--- src/rtl/clock_pkg.sv ---
// ---------------------------------------------------------------------------
// clock_pkg
// Shared definitions for the HH:MM:SS wall clock.
//  - state_t      : set-mode FSM states (RUN, SET_H, SET_M)
//  - SEG_BLANK    : active-low pattern with every segment off
//  - bcd_to_seg   : BCD digit -> active-low gfedcba segments (0-9, others blank)
//  - hour_step    : one-hour increment with 12/24-hour wrap and PM handling
// ---------------------------------------------------------------------------
package clock_pkg;

   typedef enum logic [1:0] {
      RUN   = 2'd0,
      SET_H = 2'd1,
      SET_M = 2'd2
   } state_t;

   localparam logic [6:0] SEG_BLANK = 7'h7F;

   // Active-low segment patterns, bit order gfedcba.
   function automatic logic [6:0] bcd_to_seg(input logic [3:0] digit);
      logic [6:0] seg;
      seg = SEG_BLANK;
      case (digit)
         4'd0:    seg = 7'h40;
         4'd1:    seg = 7'h79;
         4'd2:    seg = 7'h24;
         4'd3:    seg = 7'h30;
         4'd4:    seg = 7'h19;
         4'd5:    seg = 7'h12;
         4'd6:    seg = 7'h02;
         4'd7:    seg = 7'h78;
         4'd8:    seg = 7'h00;
         4'd9:    seg = 7'h10;
         default: seg = SEG_BLANK;
      endcase
      return seg;
   endfunction

   // Returns {pm_next, hour_next}. In 12-hour mode the clock face runs
   // 12,01..11, so 11->12 is where AM/PM flips and 12->01 keeps the flag.
   function automatic logic [6:0] hour_step(input logic [5:0] hour,
                                             input logic       pm,
                                             input logic       hour12);
      logic [5:0] hour_next;
      logic       pm_next;
      hour_next = hour;
      pm_next   = pm;
      if (hour12 && hour == 6'h11) begin
         hour_next = 6'h12;
         pm_next   = ~pm;
      end else if (hour12 && hour == 6'h12) begin
         hour_next = 6'h01;
      end else if (!hour12 && hour == 6'h23) begin
         hour_next = 6'h00;
      end else if (hour[3:0] == 4'd9) begin
         hour_next = {hour[5:4] + 2'd1, 4'd0};
      end else begin
         hour_next = {hour[5:4], hour[3:0] + 4'd1};
      end
      return {pm_next, hour_next};
   endfunction

endpackage

--- src/rtl/cnt_mod_bcd.sv ---
// ---------------------------------------------------------------------------
// cnt_mod_bcd
// Two-digit BCD counter that wraps from MOD-1 to 0.
// Ports:
//  clk   in   1  clock, rising edge
//  rst   in   1  synchronous active-high reset
//  cen   in   1  count enable (time advance)
//  inc   in   1  manual increment (same step as cen, used in set mode)
//  clr   in   1  synchronous clear, highest priority after rst
//  value out  7  {tens[2:0], units[3:0]}
//  ca    out  1  combinational carry: cen is stepping the counter out of MOD-1
// ---------------------------------------------------------------------------
module cnt_mod_bcd #(
   parameter int MOD = 60
) (
   input  logic       clk,
   input  logic       rst,
   input  logic       cen,
   input  logic       inc,
   input  logic       clr,
   output logic [6:0] value,
   output logic       ca
);

   localparam logic [2:0] LAST_TENS  = 3'((MOD - 1) / 10);
   localparam logic [3:0] LAST_UNITS = 4'((MOD - 1) % 10);

   logic [2:0] tens;
   logic [3:0] units;
   logic       at_last;

   assign at_last = (tens == LAST_TENS) && (units == LAST_UNITS);

   // The carry is combinational so the next counter in the chain steps in
   // the same clock edge. A manual increment never carries.
   assign ca    = cen && !inc && !clr && at_last;
   assign value = {tens, units};

   always_ff @(posedge clk) begin
      if (rst || clr) begin
         tens  <= 3'd0;
         units <= 4'd0;
      end else if (inc || cen) begin
         if (at_last) begin
            tens  <= 3'd0;
            units <= 4'd0;
         end else if (units == 4'd9) begin
            tens  <= tens + 3'd1;
            units <= 4'd0;
         end else begin
            units <= units + 4'd1;
         end
      end
   end

endmodule

--- src/rtl/clock_hms.sv ---
// ---------------------------------------------------------------------------
// clock_hms
// HH:MM:SS wall clock with 12/24-hour mode, set-time FSM, digit blinking,
// day-carry pulse and six active-low 7-segment digit outputs.
// Ports:
//  CLK          in   1  system clock, rising edge
//  RST          in   1  synchronous active-high reset
//  MODE         in   1  pulse: RUN -> SET_H -> SET_M -> RUN
//  INC          in   1  pulse: increment selected field in set states
//  CLR          in   1  pulse: clear time, back to RUN
//  SEC          out  7  BCD seconds {tens[2:0],units[3:0]}
//  MIN          out  7  BCD minutes {tens[2:0],units[3:0]}
//  HOUR         out  6  BCD hours   {tens[1:0],units[3:0]}
//  PM           out  1  afternoon flag (12-hour mode only)
//  DAY_CA       out  1  one-cycle pulse after the midnight roll-over
//  nHEX0..nHEX5 out  7  active-low gfedcba; 0,1 sec; 2,3 min; 4,5 hour
// ---------------------------------------------------------------------------
module clock_hms
   import clock_pkg::*;
#(
   parameter int CLK_FREQ = 50_000_000,
   parameter bit HOUR12   = 1'b0,
   parameter bit BLINK_EN = 1'b1
) (
   input  logic       CLK,
   input  logic       RST,
   input  logic       MODE,
   input  logic       INC,
   input  logic       CLR,
   output logic [6:0] SEC,
   output logic [6:0] MIN,
   output logic [5:0] HOUR,
   output logic       PM,
   output logic       DAY_CA,
   output logic [6:0] nHEX0,
   output logic [6:0] nHEX1,
   output logic [6:0] nHEX2,
   output logic [6:0] nHEX3,
   output logic [6:0] nHEX4,
   output logic [6:0] nHEX5
);

   localparam int          CW        = (CLK_FREQ > 2) ? $clog2(CLK_FREQ) : 1;
   localparam logic [CW-1:0] CNT_LAST = CW'(CLK_FREQ - 1);
   localparam logic [CW-1:0] CNT_HALF = CW'(CLK_FREQ / 2 - 1);
   localparam logic [5:0]  HOUR_RST  = HOUR12 ? 6'h12 : 6'h00;

   state_t          state;
   state_t          state_next;
   logic [CW-1:0]   presc;
   logic [CW-1:0]   blink_cnt;
   logic            blink_on;
   logic [5:0]      hour;
   logic            pm;
   logic            day_ca;

   logic            mode_evt;
   logic            inc_evt;
   logic            tick_evt;
   logic            sec_clr;
   logic            sec_ca;
   logic            min_ca;
   logic            min_inc;
   logic            hour_inc;
   logic            midnight;
   logic [6:0]      hour_next;

   // Pulse priority: CLR beats MODE beats INC beats tick. A tick is only
   // possible in RUN because the prescaler is parked at 0 in set states.
   assign mode_evt = MODE && !CLR;
   assign inc_evt  = INC && !CLR && !MODE;
   assign tick_evt = (state == RUN) && (presc == CNT_LAST) && !CLR && !MODE;

   assign min_inc  = inc_evt && (state == SET_M);
   assign hour_inc = inc_evt && (state == SET_H);

   // Seconds restart from 00 whenever the user finishes setting the time.
   assign sec_clr  = CLR || (mode_evt && (state == SET_M));

   // FSM state register.
   always_ff @(posedge CLK) begin
      if (RST) begin
         state <= RUN;
      end else begin
         state <= state_next;
      end
   end

   // Next-state logic: CLR always returns to RUN, MODE steps the cycle.
   always_comb begin
      state_next = state;
      if (CLR) begin
         state_next = RUN;
      end else if (MODE) begin
         case (state)
            RUN:     state_next = SET_H;
            SET_H:   state_next = SET_M;
            SET_M:   state_next = RUN;
            default: state_next = RUN;
         endcase
      end
   end

   // One-second prescaler. It only runs in RUN, and any CLR or MODE pulse
   // restarts it so the first tick after returning to RUN is a full second away.
   always_ff @(posedge CLK) begin
      if (RST) begin
         presc <= '0;
      end else if (CLR || MODE || state != RUN) begin
         presc <= '0;
      end else if (presc == CNT_LAST) begin
         presc <= '0;
      end else begin
         presc <= presc + 1'b1;
      end
   end

   // Blink timebase. It keeps running in set states, where the prescaler is
   // parked. Entering a set state starts in the off phase so the selected
   // field visibly reacts to MODE; in RUN it stays aligned with the prescaler
   // and toggles on every tick and half-second.
   always_ff @(posedge CLK) begin
      if (RST || CLR) begin
         blink_cnt <= '0;
         blink_on  <= 1'b1;
      end else if (mode_evt) begin
         blink_cnt <= '0;
         blink_on  <= (state_next == RUN);
      end else begin
         if (blink_cnt == CNT_LAST) begin
            blink_cnt <= '0;
         end else begin
            blink_cnt <= blink_cnt + 1'b1;
         end
         if (blink_cnt == CNT_LAST || blink_cnt == CNT_HALF) begin
            blink_on <= ~blink_on;
         end
      end
   end

   cnt_mod_bcd #(.MOD(60)) u_sec (
      .clk   (CLK),
      .rst   (RST),
      .cen   (tick_evt),
      .inc   (1'b0),
      .clr   (sec_clr),
      .value (SEC),
      .ca    (sec_ca)
   );

   cnt_mod_bcd #(.MOD(60)) u_min (
      .clk   (CLK),
      .rst   (RST),
      .cen   (sec_ca),
      .inc   (min_inc),
      .clr   (CLR),
      .value (MIN),
      .ca    (min_ca)
   );

   assign hour_next = hour_step(hour, pm, HOUR12);
   assign midnight  = HOUR12 ? (hour == 6'h11 && pm) : (hour == 6'h23);

   // Hours and PM flag. Only a tick-driven roll-over past midnight raises
   // DAY_CA; setting the hour by hand or clearing never does.
   always_ff @(posedge CLK) begin
      if (RST || CLR) begin
         hour   <= HOUR_RST;
         pm     <= 1'b0;
         day_ca <= 1'b0;
      end else begin
         day_ca <= min_ca && midnight;
         if (hour_inc || min_ca) begin
            hour <= hour_next[5:0];
            pm   <= hour_next[6];
         end
      end
   end

   assign HOUR   = hour;
   assign PM     = HOUR12 ? pm : 1'b0;
   assign DAY_CA = day_ca;

   // Display decode from the registered BCD values. Only the field being
   // set is blanked, and only during the off half of the blink period.
   always_comb begin
      nHEX0 = bcd_to_seg(SEC[3:0]);
      nHEX1 = bcd_to_seg({1'b0, SEC[6:4]});
      nHEX2 = bcd_to_seg(MIN[3:0]);
      nHEX3 = bcd_to_seg({1'b0, MIN[6:4]});
      nHEX4 = bcd_to_seg(hour[3:0]);
      nHEX5 = bcd_to_seg({2'b00, hour[5:4]});
      if (BLINK_EN && !blink_on) begin
         if (state == SET_H) begin
            nHEX4 = SEG_BLANK;
            nHEX5 = SEG_BLANK;
         end else if (state == SET_M) begin
            nHEX2 = SEG_BLANK;
            nHEX3 = SEG_BLANK;
         end
      end
   end

endmodule

--- config.mk ---
export PLATFORM = ihp-sg13g2
export DESIGN_NAME = clock_hms
export DESIGN_NICKNAME = d
export VERILOG_FILES = /design/src/rtl/clock_pkg.sv /design/src/rtl/cnt_mod_bcd.sv /design/src/rtl/clock_hms.sv
export SDC_FILE = /design/constraint.sdc
export NUM_CORES = 1
export LEC_CHECK = 0
export BUFFER_PORTS_ARGS = -buffer_cell sg13g2_buf_1
export CAP_MARGIN = 30
export CORE_UTILIZATION = 30
export CTS_CLUSTER_DIAMETER = 120
export DETAILED_ROUTE_END_ITERATION = 7
export PLACE_DENSITY = 0.47
export SLEW_MARGIN = 20
export SYNTH_ARGS = -nofsm -noshare
export SYNTH_HDL_FRONTEND = slang
export SYNTH_SLANG_ARGS = --single-unit
--- constraint.sdc ---
create_clock -name CLK -period 3.5 [get_ports CLK]
set_input_delay 0.175 -clock CLK [delete_from_list [all_inputs] [get_ports CLK]]
set_output_delay 0.175 -clock CLK [all_outputs]
set_load 0.02 [all_outputs]
==> implementation parameters, run 1 <==
Parameter                              Value

Clocking
  Clock sinks ... between 100 and 150
  Number of buffers inserted to repair setup after CTS ... 0
  CTS Root Cell ... buf_8
  Max Root-Sink Buffers ... 2
  Clk slew on worst S/H paths ... 0.03 ns
  TritonCTS buffer count ... 17
  CTS tree ... built
  CTS Hold Bufs ... 0
  Total number of H-tree levels ... 4
  Latest clock arrival within the worst-skew pair ... 0.30 ns
  Post_cts resized ... 0

Setup path
  CP required ... roughly 3.7 ns
  Worst Setup Path Type ... flop to flop
  Flop-to-flop setup slack ... 1.37 ns
  Family of cells with the greatest summed delay on the critical path ... simple AND/OR/NAND/NOR gates
  Cell chain of the critical path ... nand2b_1 > nor4_2 > nand4_1 > o21ai_1 > nand3_1 > a21oi_2 > xnor2_1 > o21ai_1
  Cell at the slowest stage of the critical path ... o21ai_1
  Critical Path End Type ... flop
  Cell repeated most along the worst path ... o21ai_1
  Buffering stage count on the worst path with inverters included ... 0
  Reg2Reg Depth ... 8
  Startpoint class of the critical path ... flop
  Critical path fanouts, max ... 8
  Critical R2R Launch ... u_sec.units[3]
  Critical path arrival ... between 2 and 2.5 ns
  Max incr delay on CP ... around 0.4 ns

GRT
  Overall Global Routing Usage ... around 5.2%
  Overflow after GRT ... 0
  Vias in the first global route ... between 5,000 and 6,000
  Maximum number of pins on one net before global-route repair ... 17
  Global-route wire length before repair ... about 33,000 um
  Antenna violations before repair ... 0

Detailed routing
  Detailed router's first-iteration violation count ... 300
  Detailed-route wire length per cell ... 21.8 um
  Via Count ... 5,170
  Drc violations ... 0
  Total wirelength of the detailed-routed design ... between 20,000 and 25,000 um
  Vias per cell ... roughly 5.6
  Final antenna-violating net count ... 0
  First-pass iteration count of the detailed router ... 4

Placement
  Routability-driven placement congestion ratio ... between 0.4 and 0.5
  HPWL after detailed placement ... between 15,000 and 20,000 um
  Count of input and output buffers ... 67
  Pre-CTS setup slack ... between 1 and 1.5 ns

Run
  Max-capacitance violation count ... 0

Timing
  Final-layout setup total negative slack ... 0 ns
  Post-route clock skew ... between 0.005 and 0.006 ns
  Worst hold slack after final layout ... approximately 0.18 ns
  Max-Slew Margin vs Limit ... about four fifths
  Final Hold Vio Count ... 0
  RSZ-0062 raised after global routing ... false
  Post-route clock period utilization ... between 60% and 70%
  Fin crit period ... 2.13 ns
  Fin. max-slew vios ... 0
  Transition time at the pin with the least slew margin ... around 0.51 ns
  Setup violation total in the final timing report ... 0
  Worst path setup slack after routing ... 1.37 ns
  Max-fanout violation count ... 1
  Highest Clock Rate ... approximately 470 MHz

Hold path
  Sink of the worst hold path ... state[0]
  Hold Crit Start ... RST
  Hold path cells ... 3
  Path category of the worst min-delay check ... input pin to flop

Synth
  Synth Area per Inst ... between 15 and 20 um2
  Netlist Area Pre-Place ... 11,500 um2
  Share of the synthesized netlist area taken by xor and xnor gates ... slightly above 8%
  Yosys warnings ... 1
  Largest family of logic cells by synthesized area ... simple AND/OR/NAND/NOR gates
  Mux share of post-synthesis cell area ... less than 1%
  Predominant post-synthesis flop cell ... dfrbpq_1
  Fraction of synthesized cell area taken by the top area cell type ... between 40% and 50%
  Flop and latch count out of synthesis ... about 110
  Post-synthesis sequential area ratio ... 47.2%
  Synthesized-area fraction occupied by ao, oa, aoi and oai cells ... about 10%
  Synthesized-area fraction occupied by and/or/nand/nor cells ... 27.4%
  Instance count of the mapped netlist ... between 700 and 800
  Post-synth cell types ... 33
  Cell accounting for the most synthesized area ... dfrbpq_1
  Leading post-synthesis cells by cell area ... dfrbpq_1 47%, nor2_1 6.8%, xnor2_1 4.9%

Finish
  Number of inserted filler cells in the final layout ... approximately 2,500
  Total area of multi-input combinational cells ... 5360 um2
  Net count reported at finish ... 929
  Area taken by flip-flops and latches ... between 5000 and 6000 um2
  Count of antenna diodes in the layout ... 0
  Utilization of the core after routing ... between 30% and 40%
  Area Overhead vs Synth ... 15.8%
  Share of post-route cells with drive strength above 1 ... under 10%
  Highest-count cells in the layout ignoring fill and taps ... 111 x dfrbpq_1, 111 x tiehi, 111 x buf_1, 108 x nor2_1, 57 x nand2_1

Floorplanning
  Tap Count ... 0
  Core outline area ... about 38,000 um2
  Die outline width ... 231 um
  Cell row count ... between 50 and 60
  Die boundary height ... roughly 230 um
  I/O Pins ... around 70
  Initial Util ... 30.6%
  Die area ... 53,300 um2

Power
  Leak ... about 1600 nW
  Peak supply drop ... between 0.004 and 0.005 V
  Overall power consumption ... approximately 2.8 mW
  Pwr/cell area ... roughly 210 nW/um2

Status
  Run status ... complete, but fails checks
  Failing checks ... max-fanout violations
## final cells by class
type	instances	share of cell area (%)
Clock buffer	17	5.62
Clock inverter	1	0.0408
Inverter	31	1.26
Multi-Input combinational cell	540	40.2
Sequential cell	111	40.8
Tie cell	112	6.09
Timing Repair Buffer	111	6.04
## worst reg2reg max path, stage by stage (launching register included)
cell	delay, ns
dfrbpq_1	0.23
nand2b_1	0.22
nor4_2	0.29
nand4_1	0.25
o21ai_1	0.40
nand3_1	0.22
a21oi_2	0.20
xnor2_1	0.14
o21ai_1	0.07
## power breakdown
| group | total (mW) | switching, mW | internal, mW |
|---|---|---|---|
| clock | 1.05 | 0.361 | 0.685 |
| combinational | 0.0436 | 0.0341 | 0.00942 |
| sequential | 1.71 | 0.00197 | 1.71 |
## cells in the mapped netlist, drive strengths merged, types with 10 or more instances
| master | count |
|---|---|
| nor2 | 111 |
| nand2b | 17 |
| nand2 | 57 |
| nor3 | 17 |
| or2 | 26 |
| xor2 | 27 |
| and2 | 21 |
| nor4 | 24 |
| a21oi | 40 |
| and4 | 12 |
| nand4 | 12 |
| a22oi | 12 |
| a221oi | 14 |
| nor2b | 15 |
| and3 | 10 |
| nand3 | 31 |
| inv | 31 |
| xnor2 | 39 |
| buf | 61 |
| o21ai | 39 |
| dfrbpq | 111 |
## cell families (layout without fill, tap and decap cells)
logic type	Yosys count	after routing
xor gates and xnor gates	66	66
AOI/OAI and AO/OA	114	114
other	2	112
muxes	4	4
buffers and inverters	92	160
and+or+nand+nor	356	356
DFF	111	111
## metrics by stage
| stage | instances | cell area [um2] |
|---|---|---|
| 6_report | 923 | 13300 |
| 5_1_grt | 923 | 13300 |
| 4_1_cts | 923 | 13300 |
| 3_5_place_dp | 905 | 12600 |
| 3_3_place_gp | 905 | 12600 |
| 2_1_floorplan | 855 | 12300 |
## metal layers
layer	routed length [um]	GRT usage, %
Metal2	10600	12.5
Metal3	9380	8.64
Metal4	186	0
Metal5	0	0
## how the worst max path moves through the flow
| stage | from | endpoint | slack (ns) | cells past startpoint |
|---|---|---|---|---|
| after global placement | u_min.units[3] | flop | 1.48 | 8 |
| final | u_sec.units[3] | flop | 1.37 | 8 |
| after global routing | u_min.units[0] | flop | 1.12 | 8 |
| after detailed placement | u_min.units[0] | flop | 1.46 | 8 |
| after CTS | u_min.units[0] | flop | 1.44 | 8 |
| after floorplan | u_sec.units[2] | flop | 1.78 | 11 |
Note: power is estimated with default switching activity, not from simulation.
==> run 2, diff against run 1 <==
--- a/config.mk
+++ b/config.mk
@@ -5,12 +5,13 @@
 export SDC_FILE = /design/constraint.sdc
 export NUM_CORES = 1
 export LEC_CHECK = 0
+export ABC_AREA = 1
 export BUFFER_PORTS_ARGS = -buffer_cell sg13g2_buf_1
 export CAP_MARGIN = 30
 export CORE_UTILIZATION = 30
 export CTS_CLUSTER_DIAMETER = 120
 export DETAILED_ROUTE_END_ITERATION = 7
-export PLACE_DENSITY = 0.47
+export PLACE_DENSITY = 0.5
 export SLEW_MARGIN = 20
 export SYNTH_ARGS = -nofsm -noshare
 export SYNTH_HDL_FRONTEND = slang
==> constraint.sdc (replaced) <==
create_clock -name CLK -period 1.9 [get_ports CLK]
set_input_delay 0.095 -clock CLK [delete_from_list [all_inputs] [get_ports CLK]]
set_output_delay 0.095 -clock CLK [all_outputs]
set_load 0.02 [all_outputs]
==> run 2 against run 1 <==
The run still ends with max-fanout violations unresolved. Count of clock-buffer cells in the layout stayed put. First-iteration DRC count fell by 49%. Synthesized cell count decreased by 4.3%. Via count decreased by 8.7%. Clock power is 84% higher. Largest cell class unchanged. Largest power group unchanged. Highest routed layer unchanged.
==> implementation parameters, run 2 <==
Parameter                              Value

Status
  Run status ... complete, but fails checks
  Failing checks ... max-fanout violations

Synth
  Share of the synthesized netlist area taken by xor and xnor gates ... approximately 1.4%
  Fraction of synthesized cell area taken by the top area cell type ... 52.5%
  Most repeated cell in the gate-level netlist after synthesis ... inv_1
  Post-synth top cells ... 114 x inv_1, 111 x dfrbpq_1, 104 x nand2_1
  Leading post-synthesis cells by cell area ... dfrbpq_1 53%, nand2_1 7.3%, nor2_1 6.3%
  Synthesized-area fraction occupied by and/or/nand/nor cells ... between 30% and 40%
  Largest family of logic cells by synthesized area ... simple AND/OR/NAND/NOR gates
  Synthesized-area fraction occupied by ao, oa, aoi and oai cells ... 4.28%
  Yosys warnings ... 1
  Post-synthesis sequential area ratio ... a little over half
  Predominant post-synthesis flop cell ... dfrbpq_1
  Cell accounting for the most synthesized area ... dfrbpq_1
  Netlist Area Pre-Place ... just over 10,000 um2
  Post-synth cell types ... 27
  Instance count of the mapped netlist ... approximately 710
  Flop and latch count out of synthesis ... 111
  Mux share of post-synthesis cell area ... 0%
  Synth Area per Inst ... approximately 15 um2

Timing
  Worst hold slack after final layout ... a little under 0.1 ns
  Post-route clock period utilization ... 91.3%
  Max-Slew Margin vs Limit ... around nine tenths
  RSZ-0062 raised after global routing ... true
  Post-route clock skew ... between 0.006 and 0.007 ns
  Fin. max-slew vios ... 0
  Highest Clock Rate ... approximately 580 MHz
  Final Hold Vio Count ... 0
  Worst path setup slack after routing ... around 0.17 ns
  Setup violation total in the final timing report ... 0
  Transition time at the pin with the least slew margin ... roughly 0.27 ns
  Fin crit period ... between 1.5 and 2 ns
  Max-fanout violation count ... 1

Setup path
  Critical R2R Launch ... presc[1]
  Critical Path End Type ... flop
  Startpoint class of the critical path ... flop
  Flop-to-flop setup slack ... approximately 0.17 ns
  Critical path arrival ... 1.92 ns
  Critical path fanouts, max ... 6
  Worst Setup Path Type ... flop to flop
  Worst setup path startpoint ... presc[1]
  CP required ... between 2 and 2.5 ns

Power
  Switch share ... 14.0%
  Sequential share of power ... 61.2%
  Switching component of the power ... about 0.72 mW
  Peak supply drop ... 0.00740 V
  Combinational share of power ... 1.4%
  Part of the power in the clock network ... a little under two fifths
  Pwr/cell area ... 403 nW/um2
  Leak ... 1340 nW
  Cell internal power dissipation ... about 4.4 mW

Finish
  Total area of multi-input combinational cells ... roughly 4200 um2
  Share of post-route cells with drive strength above 1 ... 9.41%
  Utilization of the core after routing ... between 30% and 40%
  Net count reported at finish ... approximately 950
  Highest-count cells in the layout ignoring fill and taps ... 112 x buf_1, 111 x tiehi, 110 x inv_1, 109 x dfrbpq_1, 96 x nand2_1
  Number of inserted filler cells in the final layout ... approximately 2,200
  Design Area, Final ... around 13,000 um2
  Most frequent standard cell in the layout excluding fill and tap cells ... buf_1
  Area taken by flip-flops and latches ... around 5400 um2
  Area Overhead vs Synth ... 23.4%
  Count of antenna diodes in the layout ... 0

Clocking
  Latest clock arrival within the worst-skew pair ... roughly 0.31 ns
  Clk slew on worst S/H paths ... around 0.030 ns
  CTS tree ... built
  TritonCTS buffer count ... 17
  Total number of H-tree levels ... 4
  Max Root-Sink Buffers ... 2
  Clock sinks ... ~110
  CTS Root Cell ... buf_8

GRT
  Vias in the first global route ... between 4,000 and 5,000
  Overall Global Routing Usage ... 5.02%
  Antenna violations before repair ... 0
  Global-route wire length before repair ... around 28,000 um
  Maximum number of pins on one net before global-route repair ... 17
  Overflow after GRT ... 0

Detailed routing
  First-pass iteration count of the detailed router ... 4
  Vias per cell ... 4.99
  Total wirelength of the detailed-routed design ... approximately 18,000 um
  Via Count ... approximately 4,700
  Detailed router's first-iteration violation count ... between 150 and 200
  Final antenna-violating net count ... 0
  Drc violations ... 0
  Detailed-route wire length per cell ... between 15 and 20 um

Run
  Max-capacitance violation count ... 0

Placement
  Pre-CTS setup slack ... around 0.11 ns
  Count of input and output buffers ... 67
  Routability-driven placement congestion ratio ... about 0.50
  Placement Cell Area ... roughly 12,000 um2
  HPWL after detailed placement ... 14,000 um

Floorplanning
  Initial Util ... between 30% and 40%
  Die outline width ... 221 um
  Core outline area ... between 30,000 and 40,000 um2
  Cell row count ... 48
  I/O Pins ... 69
  Die boundary height ... 221 um
  Die area ... 48,700 um2
  Tap Count ... 0

Hold path
  Path category of the worst min-delay check ... input pin to flop
  Hold Crit Start ... CLR
==> run 2: timing repair <==
| action | CTS | global route |
|---|---|---|
| resized for setup | 0 | 22 |
| hold buffers | 1 | 0 |
| hold endpoints to repair | 2 | 0 |
| setup buffers | 0 | 28 |
| setup endpoints to repair | 0 | 41 |
==> run 2: path summary, 6_finish.rpt <==
| path | cells after the start | end |
|---|---|---|
| worst max register to register | 17 | flop |
| worst max-delay path | 17 | flop |
| worst min register to register | 1 | presc[0] |
| worst min-delay path | 4 | state[1] |
==> run 2: final cells by class <==
type                    instances  area share, %
clock buffers                  17           5.86
clock inverters                 1         0.0426
inverters                     117           5.10
multi-input cells             471           33.2
flip-flops and latches        111           42.6
tie cells                     112           6.36
repair buffers                117           6.82
==> run 2: power groups by stage <==
stage | clock (mW) | combinational [mW] | sequential (mW)
3_5_place_dp | 0 | 0.0669 | 3.18
3_3_place_gp | 0 | 0.0671 | 3.18
4_1_cts | 1.99 | 0.0685 | 3.15
5_1_grt | 2.08 | 0.0824 | 3.15
6_report | 1.93 | 0.0707 | 3.15
2_1_floorplan | 0 | 0.0506 | 3.18
==> run 2: through the flow <==
stage | total power, mW | setup TNS [ns] | std cells
2_1_floorplan | 3.23 | 0 | 823
3_3_place_gp | 3.25 | 0 | 899
3_5_place_dp | 3.25 | 0 | 899
4_1_cts | 5.21 | 0 | 918
5_1_grt | 5.31 | -0.0771 | 946
6_report | 5.15 | 0 | 946
==> run 2: cell families (layout without fill, tap and decap cells) <==
kind of cell / after synthesis / in the layout
compound gates: 48 / 48
xor+xnor: 10 / 10
buf+inv: 129 / 252
flops: 111 / 111
other cells: 2 / 112
simple gates: 413 / 413
==> run 2: worst max-delay path, stage by stage, from the launching register on <==
cell and delay [ns]:
dfrbpq_2 0.19, nand2_2 0.06, nor2b_2 0.08, nand2_2 0.06, nor2b_2 0.10, nand2_2 0.09
nor2_2 0.09, nand2_2 0.09, nor2_2 0.09, nand3_1 0.17, nand2_2 0.11, inv_1 0.06
nand2_1 0.04, nand2_1 0.06, nand2_2 0.07, buf_1 0.09, nand3_1 0.08, nand3_1 0.06
==> run 2: metal layers <==
layer	GRT usage, %	vias up	wire length (um)
Metal1	-	2717	-
Metal2	11.7	1981	9420
Metal3	8.67	20	8190
Metal4	0	0	110
Metal5	0	-	0
==> run 3, diff against run 2 <==
--- a/config.mk
+++ b/config.mk
@@ -8,10 +8,11 @@
 export ABC_AREA = 1
 export BUFFER_PORTS_ARGS = -buffer_cell sg13g2_buf_1
 export CAP_MARGIN = 30
+export CORE_MARGIN = 20
 export CORE_UTILIZATION = 30
 export CTS_CLUSTER_DIAMETER = 120
 export DETAILED_ROUTE_END_ITERATION = 7
-export PLACE_DENSITY = 0.5
+export PLACE_DENSITY = 0.48
 export SLEW_MARGIN = 20
 export SYNTH_ARGS = -nofsm -noshare
 export SYNTH_HDL_FRONTEND = slang
==> constraint.sdc (replaced) <==
create_clock -name CLK -period 1.6 [get_ports CLK]
set_input_delay 0.08 -clock CLK [delete_from_list [all_inputs] [get_ports CLK]]
set_output_delay 0.08 -clock CLK [all_outputs]
set_load 0.02 [all_outputs]
==> run 3 against run 2 <==
The run ends with max-fanout violations, negative setup slack unresolved. Sequential power grew 19%. Worst setup slack lost 0.21 ns. Final cell count grew 15%. Power grew 19%. Critical path depth grew 2. Count of clock-buffer cells in the layout is the same. Global-route usage grew 0.35 points. Fmax grew 5.3%.
==> implementation parameters, run 3 (synthesis results as in run 2) <==
Parameter                              Value

Status
  Run status ... complete, but fails checks
  Failing checks ... max-fanout violations, negative setup slack

Placement
  Pre-CTS setup slack ... -0.124 ns
  DP Cell Count ... a little over 1,000
  HPWL after detailed placement ... approximately 15,000 um
  Routability-driven placement congestion ratio ... approximately 0.5
  Count of input and output buffers ... 67
  Placement Cell Area ... 12,600 um2

Setup path
  Cell repeated most along the worst path ... nand2_2
  Critical Path End Type ... flop
  Cell chain of the critical path ... nand2_2 > nor2b_2 > nand2_2 > nor2b_2 > nand2_2 > nor2_2 > nand2_2 > nor2_2 > nand2_2 > nand2_2 > nand2_2 > inv_2 > nand2_2 > nand3_1 > buf_4 > buf_1 > nand2_2 > nand2_2 > nand2_2
  Cell at the slowest stage of the critical path ... dfrbpq_2
  Worst setup path startpoint ... presc[1]
  Critical path fanouts, max ... 6
  Critical R2R Launch ... presc[1]
  Worst Setup Path Type ... flop to flop
  Critical path arrival ... ~1.8 ns
  CP required ... 1.79 ns
  Max incr delay on CP ... 0.19 ns
  Startpoint class of the critical path ... flop

Finish
  Most frequent standard cell in the layout excluding fill and tap cells ... buf_1
  Number of inserted filler cells in the final layout ... approximately 2,100
  Non-filler cells, final ... 1,088
  Net count reported at finish ... 1,094
  Highest-count cells in the layout ignoring fill and taps ... 221 x buf_1, 111 x tiehi, 105 x dfrbpq_1, 92 x inv_1, 66 x nand2_2
  Utilization of the core after routing ... between 40% and 50%
  Area Overhead vs Synth ... 39.0%
  Area taken by flip-flops and latches ... approximately 5400 um2
  Total area of multi-input combinational cells ... 4680 um2
  Design Area, Final ... 14,400 um2
  Count of antenna diodes in the layout ... 0
  Share of post-route cells with drive strength above 1 ... 21.8%

Timing
  RSZ-0062 raised after global routing ... true
  Worst path setup slack after routing ... -0.0475 ns
  Fin crit period ... 1.65 ns
  Post-route clock skew ... 0.00552 ns
  Max-Slew Margin vs Limit ... about nine tenths
  Transition time at the pin with the least slew margin ... ~0.25 ns
  Post-route clock period utilization ... 103%
  Final-layout setup total negative slack ... -0.244 ns
  Highest Clock Rate ... approximately 610 MHz
  Setup violation total in the final timing report ... 16
  Final Hold Vio Count ... 0
  Fin. max-slew vios ... 0
  Max-fanout violation count ... 1

GRT
  Antenna violations before repair ... 0
  Global-route wire length before repair ... 32,100 um
  Maximum number of pins on one net before global-route repair ... 17
  Overflow after GRT ... 0
  Vias in the first global route ... ~5,400
  Overall Global Routing Usage ... under 10%

Clocking
  Clock sinks ... roughly 110
  CTS Root Cell ... buf_8
  CTS tree ... built
  Clk slew on worst S/H paths ... about 0.03 ns
  TritonCTS buffer count ... 17
  Total number of H-tree levels ... 4
  Latest clock arrival within the worst-skew pair ... about 0.30 ns
  Max Root-Sink Buffers ... 2

Detailed routing
  Via Count ... ~5,300
  Detailed router's first-iteration violation count ... 132
  Detailed-route wire length per cell ... 18.5 um
  Vias per cell ... a little under 5
  First-pass iteration count of the detailed router ... 4
  Final antenna-violating net count ... 0
  Total wirelength of the detailed-routed design ... roughly 20,000 um
  Drc violations ... 0

Power
  Switch share ... roughly 14%
  Combinational share of power ... around 1.6%
  Leak ... 1260 nW
  Switching component of the power ... approximately 0.87 mW
  Pwr/cell area ... around 430 nW/um2
  Sequential share of power ... between 60% and 70%
  Cell internal power dissipation ... 5.27 mW
  Peak supply drop ... 0.00947 V
  Part of the power in the clock network ... a little under two fifths

Floorplanning
  Die area ... slightly above 50,000 um2
  Die boundary height ... between 200 and 250 um
  Die outline width ... 226 um
  Cell row count ... between 40 and 50
  Tap Count ... 0
  Core outline area ... ~34,000 um2
  Initial Util ... a little over 30%
  I/O Pins ... between 60 and 70

Hold path
  Hold Crit Start ... MODE
  Path category of the worst min-delay check ... input pin to flop

Run
  Max-capacitance violation count ... 0
==> run 3: changes by cell type in the layout (fill, tap and decap cells not counted), sizes merged <==
cell / change
buf: +142
==> run 3: power by group through the flow <==
stage | clock [mW] | combinational, mW | sequential [mW]
final | 2.29 | 0.0997 | 3.75
after global routing | 2.47 | 0.115 | 3.74
after CTS | 2.36 | 0.0930 | 3.74
after detailed placement | 0 | 0.0902 | 3.78
after global placement | 0 | 0.0914 | 3.78
after floorplan | 0 | 0.0601 | 3.78
==> run 3: area by class of cell <==
| class | instances | area share [%] |
|---|---|---|
| Timing Repair Buffer | 259 | 13.9 |
| Sequential cell | 111 | 37.8 |
| Tie cell | 112 | 5.65 |
| Multi-Input combinational cell | 471 | 32.5 |
| Clock inverter | 1 | 0.0378 |
| Inverter | 117 | 4.83 |
| Clock buffer | 17 | 5.21 |
==> run 3: final timing paths <==
path                    to  slack, ns  depth (start not counted)
min reg2reg  blink_cnt[21]       0.31                          2
min               state[0]       0.16                          5
max reg2reg           flop      -0.05                         19
max                   flop      -0.05                         19
==> run 3: timing repair <==
item / CTS / global route
resized for setup: 24 / 143
endpoints found under the setup margin: 36 / 81
hold buffers: 1 / 0
gates cloned: 0 / 0
pin swaps: 16 / 62
hold endpoints to repair: 2 / 0
setup buffers: 19 / 44
==> run 3: critical path: cells and delay by family (launching register included) <==
kind | cells | cell delay [ns]
simple gates | 16 | 1.08
buf+inv | 3 | 0.26
flops | 1 | 0.19
==> run 3: per-stage QoR <==
stage | hold slack, ns | total power [mW]
after floorplan | 0.133 | 3.84
after CTS | 0.129 | 6.20
final | 0.158 | 6.14
after global routing | 0.156 | 6.32
after detailed placement | 0.279 | 3.87
after global placement | 0.280 | 3.87
==> run 3: metal layers <==
metal   global-route usage, %  routed length (um)  up-vias
Metal5                      0                   0        -
Metal2                   13.1               11200     2229
Metal4                      0                 235        0
Metal1                      -                   -     2999
Metal3                   8.82                8720       52
